<file path="src/rtl/pixel_scan_engine.sv">
// rtl/pixel_scan_engine.sv - raster pixel generator: solid/segmented rectangle scan with start/busy/done handshake
// Optional clipping against XMAX/YMAX is enabled by defining PIXEL_SCAN_CLIP_EN.
module pixel_scan_engine #(
    parameter int XW   = 9,
    parameter int YW   = 8,
    parameter int DW   = 8,
    parameter int SCW  = 3,
    parameter int XMAX = 320,
    parameter int YMAX = 240
) (
    input  logic          clock,
    input  logic          resetn,
    input  logic          start,
    input  logic [XW-1:0] x0,
    input  logic [YW-1:0] y0,
    input  logic [DW-1:0] w,
    input  logic [DW-1:0] h,
    input  logic [DW-1:0] seg_w,
    input  logic [DW-1:0] gap_w,
    input  logic [SCW-1:0] seg_count,
    input  logic          hold,
    output logic          busy,
    output logic          plot,
    output logic [XW-1:0] x,
    output logic [YW-1:0] y,
    output logic          done
);

    typedef enum logic [1:0] {
        IDLE = 2'd0,
        SCAN = 2'd1,
        DONE = 2'd2
    } state_t;

    state_t state_q, state_d;

    logic [XW-1:0]  x0_q;
    logic [YW-1:0]  y0_q;
    logic [DW-1:0]  w_q;
    logic [DW-1:0]  h_q;
    logic [DW-1:0]  seg_w_q;
    logic [DW-1:0]  gap_w_q;
    logic [SCW-1:0] seg_count_q;

    logic [DW-1:0]  col_q, col_d;
    logic [DW-1:0]  row_q, row_d;
    logic [DW:0]    phase_q, phase_d;
    logic [DW-1:0]  seg_q, seg_d;

    logic           present;
    logic           lit;
    logic           plot_d;
    logic [XW-1:0]  x_d;
    logic [YW-1:0]  y_d;

    logic           accept;
    logic [DW-1:0]  w_last;
    logic [DW-1:0]  h_last;
    logic [DW:0]    period_last;
    logic [XW-1:0]  s_x0;
    logic [YW-1:0]  s_y0;
    logic [DW-1:0]  s_seg_w;
    logic [SCW-1:0] s_seg_count;

`ifdef PIXEL_SCAN_CLIP_EN
    localparam logic [XW:0] X_LIMIT = (XW+1)'(XMAX);
    localparam logic [YW:0] Y_LIMIT = (YW+1)'(YMAX);
    logic [XW:0] wide_x;
    logic [YW:0] wide_y;
`else
    localparam int UNUSED_LIMITS = XMAX + YMAX;
`endif

    assign accept      = (state_q == IDLE) && start;
    assign w_last      = w_q - DW'(1);
    assign h_last      = h_q - DW'(1);
    assign period_last = ({1'b0, seg_w_q} + {1'b0, gap_w_q}) - (DW+1)'(1);

    // The first pixel is produced on the accepting edge, before the latches update.
    assign s_x0        = (state_q == IDLE) ? x0 : x0_q;
    assign s_y0        = (state_q == IDLE) ? y0 : y0_q;
    assign s_seg_w     = (state_q == IDLE) ? seg_w : seg_w_q;
    assign s_seg_count = (state_q == IDLE) ? seg_count : seg_count_q;

    always_comb begin
        state_d = state_q;
        col_d   = col_q;
        row_d   = row_q;
        phase_d = phase_q;
        seg_d   = seg_q;
        present = 1'b0;
        case (state_q)
            IDLE: begin
                if (start) begin
                    if (w == '0 || h == '0) begin
                        state_d = DONE;
                    end else begin
                        state_d = SCAN;
                        col_d   = '0;
                        row_d   = '0;
                        phase_d = '0;
                        seg_d   = '0;
                        present = 1'b1;
                    end
                end
            end
            SCAN: begin
                if (!hold) begin
                    if (col_q == w_last) begin
                        if (row_q == h_last) begin
                            state_d = DONE;
                        end else begin
                            col_d   = '0;
                            row_d   = row_q + 1'b1;
                            phase_d = '0;
                            seg_d   = '0;
                            present = 1'b1;
                        end
                    end else begin
                        col_d   = col_q + 1'b1;
                        present = 1'b1;
                        if (phase_q == period_last) begin
                            phase_d = '0;
                            seg_d   = seg_q + 1'b1;
                        end else begin
                            phase_d = phase_q + 1'b1;
                        end
                    end
                end
            end
            DONE: state_d = IDLE;
            default: state_d = IDLE;
        endcase
    end

    always_comb begin
        lit = (s_seg_w == '0) ||
              ((phase_d < {1'b0, s_seg_w}) && (seg_d < DW'(s_seg_count)));
`ifdef PIXEL_SCAN_CLIP_EN
        wide_x = {1'b0, s_x0} + (XW+1)'(col_d);
        wide_y = {1'b0, s_y0} + (YW+1)'(row_d);
        lit    = lit && (wide_x < X_LIMIT) && (wide_y < Y_LIMIT);
`endif
        x_d    = x;
        y_d    = y;
        plot_d = 1'b0;
        if (present) begin
            x_d    = s_x0 + XW'(col_d);
            y_d    = s_y0 + YW'(row_d);
            plot_d = lit;
        end
    end

    always_ff @(posedge clock) begin
        if (!resetn) begin
            state_q     <= IDLE;
            col_q       <= '0;
            row_q       <= '0;
            phase_q     <= '0;
            seg_q       <= '0;
            x0_q        <= '0;
            y0_q        <= '0;
            w_q         <= '0;
            h_q         <= '0;
            seg_w_q     <= '0;
            gap_w_q     <= '0;
            seg_count_q <= '0;
            busy        <= 1'b0;
            done        <= 1'b0;
            plot        <= 1'b0;
            x           <= '0;
            y           <= '0;
        end else begin
            state_q <= state_d;
            col_q   <= col_d;
            row_q   <= row_d;
            phase_q <= phase_d;
            seg_q   <= seg_d;
            busy    <= (state_d != IDLE);
            done    <= (state_d == DONE);
            plot    <= plot_d;
            x       <= x_d;
            y       <= y_d;
            if (accept) begin
                x0_q        <= x0;
                y0_q        <= y0;
                w_q         <= w;
                h_q         <= h;
                seg_w_q     <= seg_w;
                gap_w_q     <= gap_w;
                seg_count_q <= seg_count;
            end
        end
    end

endmodule

</file>
<file path="config.mk">
export PLATFORM = asap7
export DESIGN_NAME = pixel_scan_engine
export DESIGN_NICKNAME = d
export VERILOG_FILES = /design/src/rtl/pixel_scan_engine.sv
export SDC_FILE = /design/constraint.sdc
export NUM_CORES = 1
export LEC_CHECK = 0
export BUFFER_PORTS_ARGS = -buffer_cell BUFx2_ASAP7_75t_R
export CAP_MARGIN = 15
export CORE_ASPECT_RATIO = 1.4
export CORE_UTILIZATION = 55
export CORNER = BC
export CTS_CLUSTER_SIZE = 20
export DETAILED_ROUTE_END_ITERATION = 10
export HOLD_SLACK_MARGIN = 8.0
export PLACE_DENSITY = 0.8
export SYNTH_ARGS = -nofsm -noshare
export SYNTH_HDL_FRONTEND = slang
export SYNTH_SLANG_ARGS = --single-unit
</file>
<file path="constraint.sdc">
# times in ps, capacitances in fF
create_clock -name clock -period 450 [get_ports clock]
set_clock_uncertainty 5 [all_clocks]
set_input_delay 45 -clock clock [delete_from_list [all_inputs] [get_ports clock]]
set_output_delay 45 -clock clock [all_outputs]
set_load 3 [all_outputs]
</file>
Word-level counts from Yosys, hierarchy flattened

Index checks and enable logic that the tools add are counted.

Register bits: 107
Input port bits: 56
Logic and storage cells: 86

Add/sub/neg operators: 10
Order comparisons: 2
Equal/unequal tests: 5
Mux-type cells: 42
Reductions and logical operators: 10

Operators by type and width:

| kind                  | number |
|---|---|
| $mux W8               | 18 |
| $mux W9               | 7 |
| $pmux W8 S2           | 3 |
| $add A8 B1 Y8 const B | 3 |
| $logic_not A8 Y1      | 3 |
| $pmux W9 S2           | 1 |
| $eq A8 B8 Y1          | 2 |
| $sub A8 B1 Y8 const B | 2 |
| $mux W2               | 5 |
| $add A8 B8 Y9         | 1 |
| $add A9 B1 Y9 const B | 1 |
| $add A9 B8 Y9         | 1 |
| $eq A9 B9 Y1          | 1 |
| $lt A9 B8 Y1          | 1 |
| $sub A9 B1 Y9 const B | 1 |
| $add A8 B8 Y8         | 1 |
| $lt A8 B3 Y1          | 1 |
| $mux W1               | 5 |
| $pmux W2 S2           | 1 |
| $mux W3               | 1 |
| $eq A2 B1 Y1 const B  | 1 |
| $eq A2 B2 Y1 const B  | 1 |
| $logic_and A1 B1 Y1   | 2 |
| $logic_not A2 Y1      | 1 |
| 4 further kinds       | 5 |

Longest topological paths before layout

Gate-level depths: netlist of the first run.

Depth after elaboration: 10
Mapped depth: 23
Mapped depth without buffers: 20

Least setup slack after synthesis of the first run

No wires, ideal clock.

Path type: flip-flop to flip-flop
Start: reg w_q[0]
End: reg y[7]
Library setup time: 15.0 ps
Data arrival time: 472.7 ps
Path slack: -42.7 ps
Cell stages (with the launch flop): 24
Path buffers: 4
Clock period less this slack: 492.7 ps
Cell sequence: DFFHQNx1 > BUFx2 > AND4x1 > BUFx3 > XNOR2x2 > OR3x1 > OR3x1 > AO21x1 > BUFx3 > OR4x1 > INVx1 > OR3x1 > OA21x2 > BUFx2 > MAJx2 > MAJx2 > FAx1 > FAx1 > INVx1 > FAx1 > XNOR2x2 > XNOR2x1 > AO21x1 > AND2x2

Longest elaborated chain between the ends: 6
Elaborated cells on any way between the ends: 9

Ends and longest elaborated chain:

| item                   | line | text |
|---|---|---|
| start, declared        | 39   | `logic [DW-1:0] w_q;` |
| start signal, assigned | 187  | `w_q <= w;` |
| $sub A8 B1 Y8 (*)      | 75   | `assign w_last = w_q - DW'(1);` |
| $eq A8 B8 Y1 (*)       | 109  | `if (col_q == w_last) begin` |
| $mux W8                | 109  |  |
| $mux W8                | 108  | `if (!hold) begin` |
| $pmux W8 S2            | 92   | `case (state_q)` |
| $add A8 B8 Y8          | 149  | `y_d = s_y0 + YW'(row_d);` |
| end signal, assigned   | 183  | `y <= y_d;` |
| end, declared          | 25   | `output logic [YW-1:0] y,` |

Mark *: on every way between the ends. The rest lies on a longest branch, timed or not.
A chain may end at the register's enable or synchronous reset.

Worst setup path in the final report of the first run

Start: reg w_q[1]
End: reg y[7]

Same word-level chain as after synthesis.

==> run metrics, run 1 <==
filler cell count 1,022; detailed placement HPWL 1810 um; final worst-path cycle share 1.01; Post-Syn Nets a little under 1,000; Post-Syn Area per Cell 0.124 um^2; clk slew on worst S/H paths 27 ps; maximum vdd ir drop 2370 uV; # DRC 0; IO Port Bufs 75; ys flop type DFFHQNx1; clock latency on the worst-skew pair 53 ps; CORE AREA around 200 um^2; detailed-route wire length 2410 um; FF+latch count, synth 106; commonest non-fill, non-tap cell in the layout BUFx2; CP startpoint kind register; WP data required 490 ps; CTS Root Cell BUFx4; initial core utilization 0.556; io pins 76; Slew @ Worst Pin 186 ps; max-slew violations 0; CP Max Fanout 5; most frequent cells in the layout BUFx2 (125), DFFHQNx1 (106), NAND2x1 (102); Placed Cells 1,094; status finished, violations left; Initial DRT Pass Iterations 4; area added between synthesis and finish 13.9%; final global-route overflow total 0; H-Tree Depth 3; largest net degree at the start of global routing 61; GRT Util Overall 0.111; Worst setup EP type register; Setup Slack @ Placement -8.75 ps; Final Hold Vio Count 0; die extent in x 14.0 um; post-synth cell types 45; Die H 18.9 um; Arr. time, crit path 493 ps; Power Density 7350 mW/mm^2; Routed WL per cell 2.07 um; final cell count without fillers ~1,200; Initial DRC Count between 150 and 200; Max Cap Violations 0; kind of path behind the tightest hold check primary input to register; share of layout cells above drive strength 1 0.468; Final Critical Period between 400 and 500 ps; mapped cell area 112 um^2; DRT antenna net count 0; wl on M2 about 770 um; setup_tns -2.84 ps; TritonCTS Buffers 9; Clock Path Buffers 2; WL M3 approximately 1300 um; R2R Setup Slk -3 ps; global placement routability congestion between 0.6 and 0.7; Cells after Synth 900; CP Class register to register; setup ws final -2.84 ps; RSZ-0062 raised after global routing yes; Pleak 0.0857 uW; final setup violating endpoints 1; fin util 0.634; Fmax achieved 2.21 GHz; synth warn 1; failing checks setup timing; vias in the first global route 8,132; CTS tree done; first-pass GRT wire length 3830 um; M4 routed WL 184 um; row cnt 62; Die ar. about 260 um^2; total number of vias 8,594; Seq/Total Area, Yosys 0.277; NumNets Final 1,102; Antenna Cells 0; Sink Count 106; Slew HR 0.420; ys async rst share 0; vias per cell 7.38
[routing by layer]
metal / up-vias / track usage / part of all wire
M6: 0 / 0 / 0
M4: 85 / 0.0197 / 0.076
M3: 464 / 0.257 / 0.56
M5: 0 / 0.0389 / 0.045
M7: - / 0 / 0
M2: 4668 / 0.218 / 0.32
M1: 3377 / - / -
[metrics by stage]
stage          hold WS, ps  total power [uW]  area (um^2)
6_report              15.9               934          127
5_1_grt               12.8               957          127
4_1_cts               15.0               934          127
3_3_place_gp          43.6               731          121
3_5_place_dp          42.9               733          121
2_1_floorplan         40.4               684          112
[area by class of cell]
cell class / instances / area, um^2 / share of cell area
multi-input combinational: 658 / 72.7 / 0.571
sequential: 106 / 30.9 / 0.243
timing repair buffer: 189 / 14.8 / 0.117
tap: 124 / 3.62 / 0.0284
inverter: 72 / 3.16 / 0.0249
clock inverter: 6 / 1.08 / 0.00848
clock buffer: 9 / 0.919 / 0.00722
[critical path: stages (launching register included)]
cell and delay (ps):
DFFHQNx1 45, BUFx3 18, XNOR2x2 26, OA21x2 17
OR4x1 29, OR3x1 25, AO21x2 22, OR4x1 32
INVx1 13, OR3x1 13, OA21x2 18, MAJx2 17
MAJx2 19, FAx1 20, FAx1 20, INVx1 14
FAx1 19, XNOR2x2 27, XNOR2x1 15, AO21x1 15
AND2x2 14
[registers in the layout, summed over array words and instances (netlist names), 3 cells and up]
| name | count |
|---|---|
| phase_q | 9 |
| x0_q | 9 |
| x | 9 |
| col_q | 8 |
| gap_w_q | 8 |
| h_q | 8 |
| row_q | 8 |
| seg_q | 8 |
| seg_w_q | 8 |
| w_q | 8 |
| y0_q | 8 |
| y | 8 |
| seg_count_q | 3 |
[what timing repair did]
item	CTS	global route
setup endpoints to repair	4	6
hold buffers	50	0
setup buffers	2	3
resized for setup	0	4
pin swaps	6	10
endpoints found under the hold margin	50	0
[Yosys cell counts (10+ instances only)]
master	instances	area [um^2]
OR2x2	15	1.31
XOR2x2	18	2.89
NAND2x1	103	9.01
BUFx2	52	3.79
AO21x1	42	3.67
OR3x1	36	3.15
FAx1	10	2.04
XNOR2x2	39	6.25
AOI21x1	14	1.63
AND4x1	10	1.02
OA211x2	84	9.80
OR4x1	20	2.04
DFFHQNx1	106	30.9
INVx1	72	3.15
AND2x2	44	3.85
NOR2x1	50	4.37
OAI21x1	14	1.63
OA21x2	47	4.80
AND3x1	33	2.89
[worst paths after layout]
kind            start         end  depth (start not counted)
max            w_q[1]        y[7]                         20
min          gap_w[4]  gap_w_q[4]                          3
max reg2reg    w_q[1]        y[7]                         20
min reg2reg  seg_q[7]    seg_q[7]                          3
[power by group]
part,switching (uW),total (uW),internal (uW)
Combinational,155,333,177
Sequential,19.9,399,379
Clock,141,203,62.0
Total,316,934,618
[logic make-up (layout without fill, tap and decap cells)]
logic type / count (synthesis) / count (layout) / share of synthesized area
compound gates: 245 / 245 / 0.257
buf+inv: 136 / 276 / 0.0737
flops: 106 / 106 / 0.277
simple gates: 336 / 336 / 0.278
fa+ha+maj: 14 / 14 / 0.0230
xor+xnor: 63 / 63 / 0.0913
No activity file was read; power rests on OpenSTA's default activity.
==> run 2, diff against run 1 <==
RECOVER_POWER = 25   (was not set)
REMOVE_ABC_BUFFERS = 1   (was not set)
==> run 2 against run 1 <==
  * First-iteration DRC count decreased by 3.8%
  * Count of clock-buffer cells in the layout rose by 4
  * Clock power increased by 36%
  * Worst setup slack better by 0.29 ps
  * Largest cell class unchanged
  * The flow still finishes with violations (setup timing)
  * Design area increased by 1.1%
  * Sequential share of layout area is 0.26 points lower
  * Cell count up 0.52%
  * Via count is 2.2% lower
==> run metrics, run 2 (synthesized netlist as in run 1, its figures left out) <==
status finished, violations left (unchanged); failing checks setup timing (unchanged); detailed placement HPWL 1700 um (was 1810 um); most frequent cells in the layout BUFx2 (128), DFFHQNx1 (106), NAND2x1 (103) (was BUFx2 (125), DFFHQNx1 (106), NAND2x1 (102)); total number of vias 8,404 (was 8,594); io pins 76 (unchanged); max-slew violations 0 (unchanged); clock latency on the worst-skew pair 53 ps (about the same); CP Max Fanout 4 (was 5); Switching Share 0.305 (was 0.338); TritonCTS Buffers 9 (unchanged); sequential power share 0.396 (was 0.427); commonest non-fill, non-tap cell in the layout BUFx2 (unchanged); fin util 0.641 (was 0.634); NumNets Final 1,107 (was 1,102); R2R cell count 20 (unchanged); Final Critical Period 453 ps (about the same); row cnt 62 (unchanged); worst r2r src w_q[1] (unchanged); die extent in x 14.0 um (unchanged); biggest regs phase_q x9, x0_q x9, x x9 (unchanged); detailed-route wire length 2270 um (was 2410 um); filler cell count 1,048 (was 1,022); initial core utilization 0.556 (unchanged); Power Density 7840 mW/mm^2 (was 7350 mW/mm^2); largest net degree at the start of global routing 86 (was 61); Sink Count 106 (unchanged); setup ws final -2.55 ps (was -2.84 ps); Slew HR 0.401 (was 0.420); Critical Path Start w_q[1] (unchanged); GRT Util Overall 0.105 (was 0.111); vias in the first global route 7,866 (was 8,132); Die H 18.9 um (unchanged); Initial DRC Count 178 (was 185); vias per cell 7.18 (was 7.38); clk slew on worst S/H paths 24 ps (was 27 ps); share of layout cells above drive strength 1 0.467 (was 0.468); Clock Path Buffers 2 (unchanged); R2R Setup Slk -3 ps (about the same); first-pass GRT wire length 3610 um (was 3830 um); # DRC 0 (unchanged); WP data required 489 ps (was 490 ps); CTS tree done (unchanged); CP Class register to register (unchanged); Seq. cell area 30.9 um^2 (unchanged); global placement routability congestion 0.598 (was 0.602); kind of path behind the tightest hold check primary input to register (unchanged); Initial DRT Pass Iterations 4 (unchanged); Antenna Cells 0 (unchanged); Pleak 0.0873 uW (was 0.0857 uW); CP bufs+invs 5 (was 3); Fmax achieved 2.21 GHz (about the same); Die ar. 265 um^2 (unchanged); area added between synthesis and finish 15.1% (was 13.9%); RR Endpoint x[5] (was y[7]); RSZ-0062 raised after global routing yes (unchanged); CTS Root Cell BUFx4 (unchanged); DRT antenna net count 0 (unchanged); Routed WL per cell 1.94 um (was 2.07 um); final global-route overflow total 0 (unchanged); CP startpoint kind register (unchanged); final worst-path cycle share 1.01 (about the same); most frequent CP cell FAx1 (unchanged); maximum vdd ir drop 2600 uV (was 2370 uV); Clock power frac 0.274 (was 0.217); Slew @ Worst Pin 192 ps (was 186 ps); crit path max-delay cell type DFFHQNx1 (unchanged); Combinational Power Share 0.330 (was 0.356); internal power 701 uW (was 618 uW); largest stage delay on the critical path 45 ps (about the same); Crit path depth 20 (unchanged); final setup violating endpoints 3 (was 1); Setup Slack @ Placement -9.68 ps (was -8.75 ps); area of the multi-input gates 72.5 um^2 (was 72.7 um^2); Final Hold Vio Count 0 (unchanged); Psw 307 uW (was 316 uW); cell family with most CP delay compound AO/OA/AOI/OAI gates (was simple AND/OR/NAND/NOR gates); Max Cap Violations 0 (unchanged); CORE AREA 201 um^2 (unchanged); Worst setup EP type register (unchanged); critical-path cell list BUFx3 -> XNOR2x2 -> OA21x2 -> OR4x1 -> OR3x1 -> BUFx6f -> AO21x1 -> OA211x2 -> AO221x1 -> FAx1 -> INVx1 -> FAx1 -> INVx1 -> FAx1 -> INVx1 -> FAx1 -> XOR2x2 -> XNOR2x2 -> AO21x1 -> AND2x2 (was BUFx3 -> XNOR2x2 -> OA21x2 -> OR4x1 -> OR3x1 -> AO21x2 -> OR4x1 -> INVx1 -> OR3x1 -> OA21x2 -> MAJx2 -> MAJx2 -> FAx1 -> FAx1 -> INVx1 -> FAx1 -> XNOR2x2 -> XNOR2x1 -> AO21x1 -> AND2x2); H-Tree Depth 3 (unchanged); Critical Path End x[5] (was y[7]); Arr. time, crit path 491 ps (was 493 ps); IO Port Bufs 75 (unchanged)
run 2: cell types whose count changed in the layout (fill, tap and decap cells not counted), moves of 2 or more:
| cell | change |
|---|---|
| BUFx2 | +3 |
| BUFx12 | +2 |
| BUFx24 | +2 |
| BUFx6f | +2 |
run 2: metrics by stage:
step	hold slack (ps)	cells	TNS (ps)	area [um^2]	total power, uW
after floorplan	39.5	836	-4721	107	678
after global routing	14.5	1170	-45.5	129	1030
after global placement	43.5	1100	-18.9	122	732
after detailed placement	43.4	1100	-34.4	122	734
final	17.3	1170	-2.71	129	1010
after CTS	15.9	1167	-15.8	128	1010
run 2: cell type report:
type,count,share of cell area
inverters,72,0.0245
well taps,124,0.0281
repair buffers,194,0.119
flip-flops and latches,106,0.240
clock inverters,3,0.00578
multi-input cells,658,0.564
clock buffers,13,0.0176
run 2: how the worst min path moves through the flow:
| stage | startpoint | to | cells past startpoint |
|---|---|---|---|
| 3_5_place_dp | seg_q[7] | seg_q[7] | 3 |
| 6_report | gap_w[3] | gap_w_q[3] | 3 |
| 3_3_place_gp | seg_q[7] | seg_q[7] | 3 |
| 5_1_grt | gap_w[2] | gap_w_q[2] | 3 |
| 4_1_cts | gap_w[3] | gap_w_q[3] | 3 |
| 2_1_floorplan | resetn | col_q[4] | 1 |
run 2: metal layers:
layer / global-route usage / vias to the layer above / wire (um)
M4: 0.0213 / 70 / 167
M5: 0.0348 / 0 / 89
M7: 0 / - / 0
M2: 0.212 / 4535 / 787
M3: 0.235 / 411 / 1230
M1: - / 3388 / -
M6: 0 / 0 / 0
run 2: repair_timing:
action,in CTS,in global routing
pin swaps,9,15
setup endpoints to repair,4,5
resized for setup,0,1
hold buffers,50,0
setup buffers,1,3
hold endpoints to repair,50,0
gates cloned,0,0
run 2: tightest hold or removal path: stages:
cell and delay, ps:
BUFx2 10, BUFx2 12, OA211x2 21
run 2: power groups by stage:
stage                     combinational [uW]  sequential (uW)  clock, uW
after floorplan                          264              415          0
after global placement                   319              413          0
after detailed placement                 321              413          0
after CTS                                332              399        278
after global routing                     345              401        287
final                                    332              399        276
==> run 3, diff against run 2 <==
SETUP_SLACK_MARGIN = 5.0   (was not set)
SLEW_MARGIN = 10   (was not set)
==> run 3 against run 2 <==
  * The flow still finishes with violations (setup timing)
  * Non-clock buffer count unchanged
  * Count of clock-buffer cells in the layout unchanged
  * Utilization unchanged
  * Hold slack got worse by 0.098 ps
  * Die area unchanged
  * Combinational power about the same
  * Largest power group unchanged
==> run metrics, run 3 (synthesized netlist as in run 1, its figures left out) <==
status finished, violations left (unchanged); failing checks setup timing (unchanged); setup_tns -2.90 ps (was -2.71 ps); H-Tree Depth 3 (unchanged); largest net degree at the start of global routing 86 (unchanged); RSZ-0062 raised after global routing yes (unchanged); final setup violating endpoints 3 (unchanged); Initial DRT Pass Iterations 4 (unchanged); Power Density 7840 mW/mm^2 (about the same); kind of path behind the tightest hold check primary input to register (unchanged); CORE AREA 201 um^2 (unchanged); initial core utilization 0.556 (unchanged); Slew HR 0.397 (was 0.401); TritonCTS Buffers 9 (unchanged); Final Hold Vio Count 0 (unchanged); Worst setup EP type register (unchanged); Fmax achieved 2.21 GHz (about the same); setup ws final -2.59 ps (was -2.55 ps); worst hold path depth 3 (unchanged); Pleak 0.0873 uW (about the same); final worst-path cycle share 1.01 (about the same); WP data required 489 ps (about the same); final cell count without fillers 1,170 (unchanged); RR Endpoint x[5] (unchanged); most frequent cells in the layout BUFx2 (128), DFFHQNx1 (106), NAND2x1 (103) (unchanged); IO Port Bufs 75 (unchanged); placed instance area 122 um^2 (unchanged); CTS tree done (unchanged); max-slew violations 0 (unchanged); min-delay src gap_w[3] (unchanged); clock latency on the worst-skew pair 53 ps (about the same); CP startpoint kind register (unchanged); io pins 76 (unchanged); detailed-route wire length 2280 um (was 2270 um); area added between synthesis and finish 15.1% (unchanged); CTS Root Cell BUFx4 (unchanged); first-pass GRT wire length 3610 um (unchanged); final global-route overflow total 0 (unchanged); Endpoint, Worst Hold gap_w_q[3] (unchanged); DRT antenna net count 0 (unchanged); Routed WL per cell 1.95 um (was 1.94 um); worst r2r src w_q[1] (unchanged); Initial DRC Count 169 (was 178); total number of vias 8,419 (was 8,404); R2R Setup Slk -3 ps (about the same); Final Critical Period 453 ps (about the same); commonest non-fill, non-tap cell in the layout BUFx2 (unchanged); share of layout cells above drive strength 1 0.467 (unchanged); die extent in x 14.0 um (unchanged); Final Cell Area 129 um^2 (unchanged); NumNets Final 1,107 (unchanged); Die H 18.9 um (unchanged); Slew @ Worst Pin 193 ps (was 192 ps); biggest regs phase_q x9, x0_q x9, x x9 (unchanged); detailed placement HPWL 1700 um (unchanged); vias in the first global route 7,866 (unchanged); R2R cell count 20 (unchanged); CP Class register to register (unchanged); Arr. time, crit path 492 ps (was 491 ps); CP Max Fanout 4 (unchanged); clk slew on worst S/H paths 24 ps (about the same); row cnt 62 (unchanged); GRT Util Overall 0.105 (unchanged); Max Cap Violations 0 (unchanged); global placement routability congestion 0.598 (unchanged); Sink Count 106 (unchanged); Setup Slack @ Placement -9.68 ps (unchanged); Antenna Cells 0 (unchanged); filler cell count 1,048 (unchanged); maximum vdd ir drop 2600 uV (about the same); Placed Cells 1,100 (unchanged); # DRC 0 (unchanged); vias per cell 7.20 (was 7.18); Die ar. 265 um^2 (unchanged); Critical Path Start w_q[1] (unchanged); Clock Path Buffers 2 (unchanged)
[run 3: cell counts in the layout (fill, tap and decap cells not counted)]
No cell type changed its count.
[run 3: worst max-delay path by stage]
| stage | endpoint | slack, ps | cells past startpoint |
|---|---|---|---|
| 6_report | x[5] | -3 | 20 |
| 5_1_grt | y[7] | -14 | 20 |
| 4_1_cts | x[5] | -7 | 21 |
| 3_5_place_dp | x[5] | -10 | 20 |
| 3_3_place_gp | x[5] | -6 | 20 |
| 2_1_floorplan | gap_w_q[6] | -98 | 5 |
[run 3: cell type report]
cell class	count	area, um^2	share of cell area
multi-input combinational	658	72.5	0.564
sequential	106	30.9	0.240
timing repair buffer	194	15.3	0.119
tap	124	3.62	0.0281
inverter	72	3.15	0.0245
clock buffer	13	2.26	0.0176
clock inverter	3	0.744	0.00578
[run 3: stage by stage]
stage / utilization / hold WS [ps] / total power [uW]
floorplan: - / 39.5 / 678
global route: 0.641 / 14.5 / 1030
global placement: 0.606 / 43.5 / 732
CTS: 0.640 / 15.9 / 1010
detailed placement: 0.606 / 43.4 / 734
finish: 0.641 / 17.2 / 1010
[run 3: layer usage]
layer  GRT usage  routed length (um)  up-vias
M2         0.212                 787     4545
M3         0.235                1240      416
M7             0                   0        -
M5        0.0348                  89        0
M1             -                   -     3388
M4        0.0213                 163       70
M6             0                   0        0
[run 3: timing repair]
action / 4_1_cts / 5_1_grt
setup buffers: 1 / 3
pin swaps: 9 / 17
hold endpoints to repair: 50 / 0
resized for setup: 0 / 1
hold buffers: 50 / 0
setup endpoints to repair: 5 / 6
cloned: 0 / 0
[run 3: report_power, final]
group	total (uW)	leakage (uW)	internal, uW	switching [uW]
sequential	399	0.0172	379	20.0
clock	276	0.00232	143	133
combinational	332	0.0678	178	154
[run 3: worst max-delay path, cell delays in order, from the launching register on]
cell and delay [ps]:
DFFHQNx1 45, BUFx3 18, XNOR2x2 26, OA21x2 17
OR4x1 29, OR3x1 29, BUFx6f 17, AO21x1 14
OA211x2 21, AO221x1 28, FAx1 18, INVx1 12
FAx1 17, INVx1 12, FAx1 17, INVx1 15
FAx1 24, XOR2x2 30, XNOR2x2 20, AO21x1 13
AND2x2 14
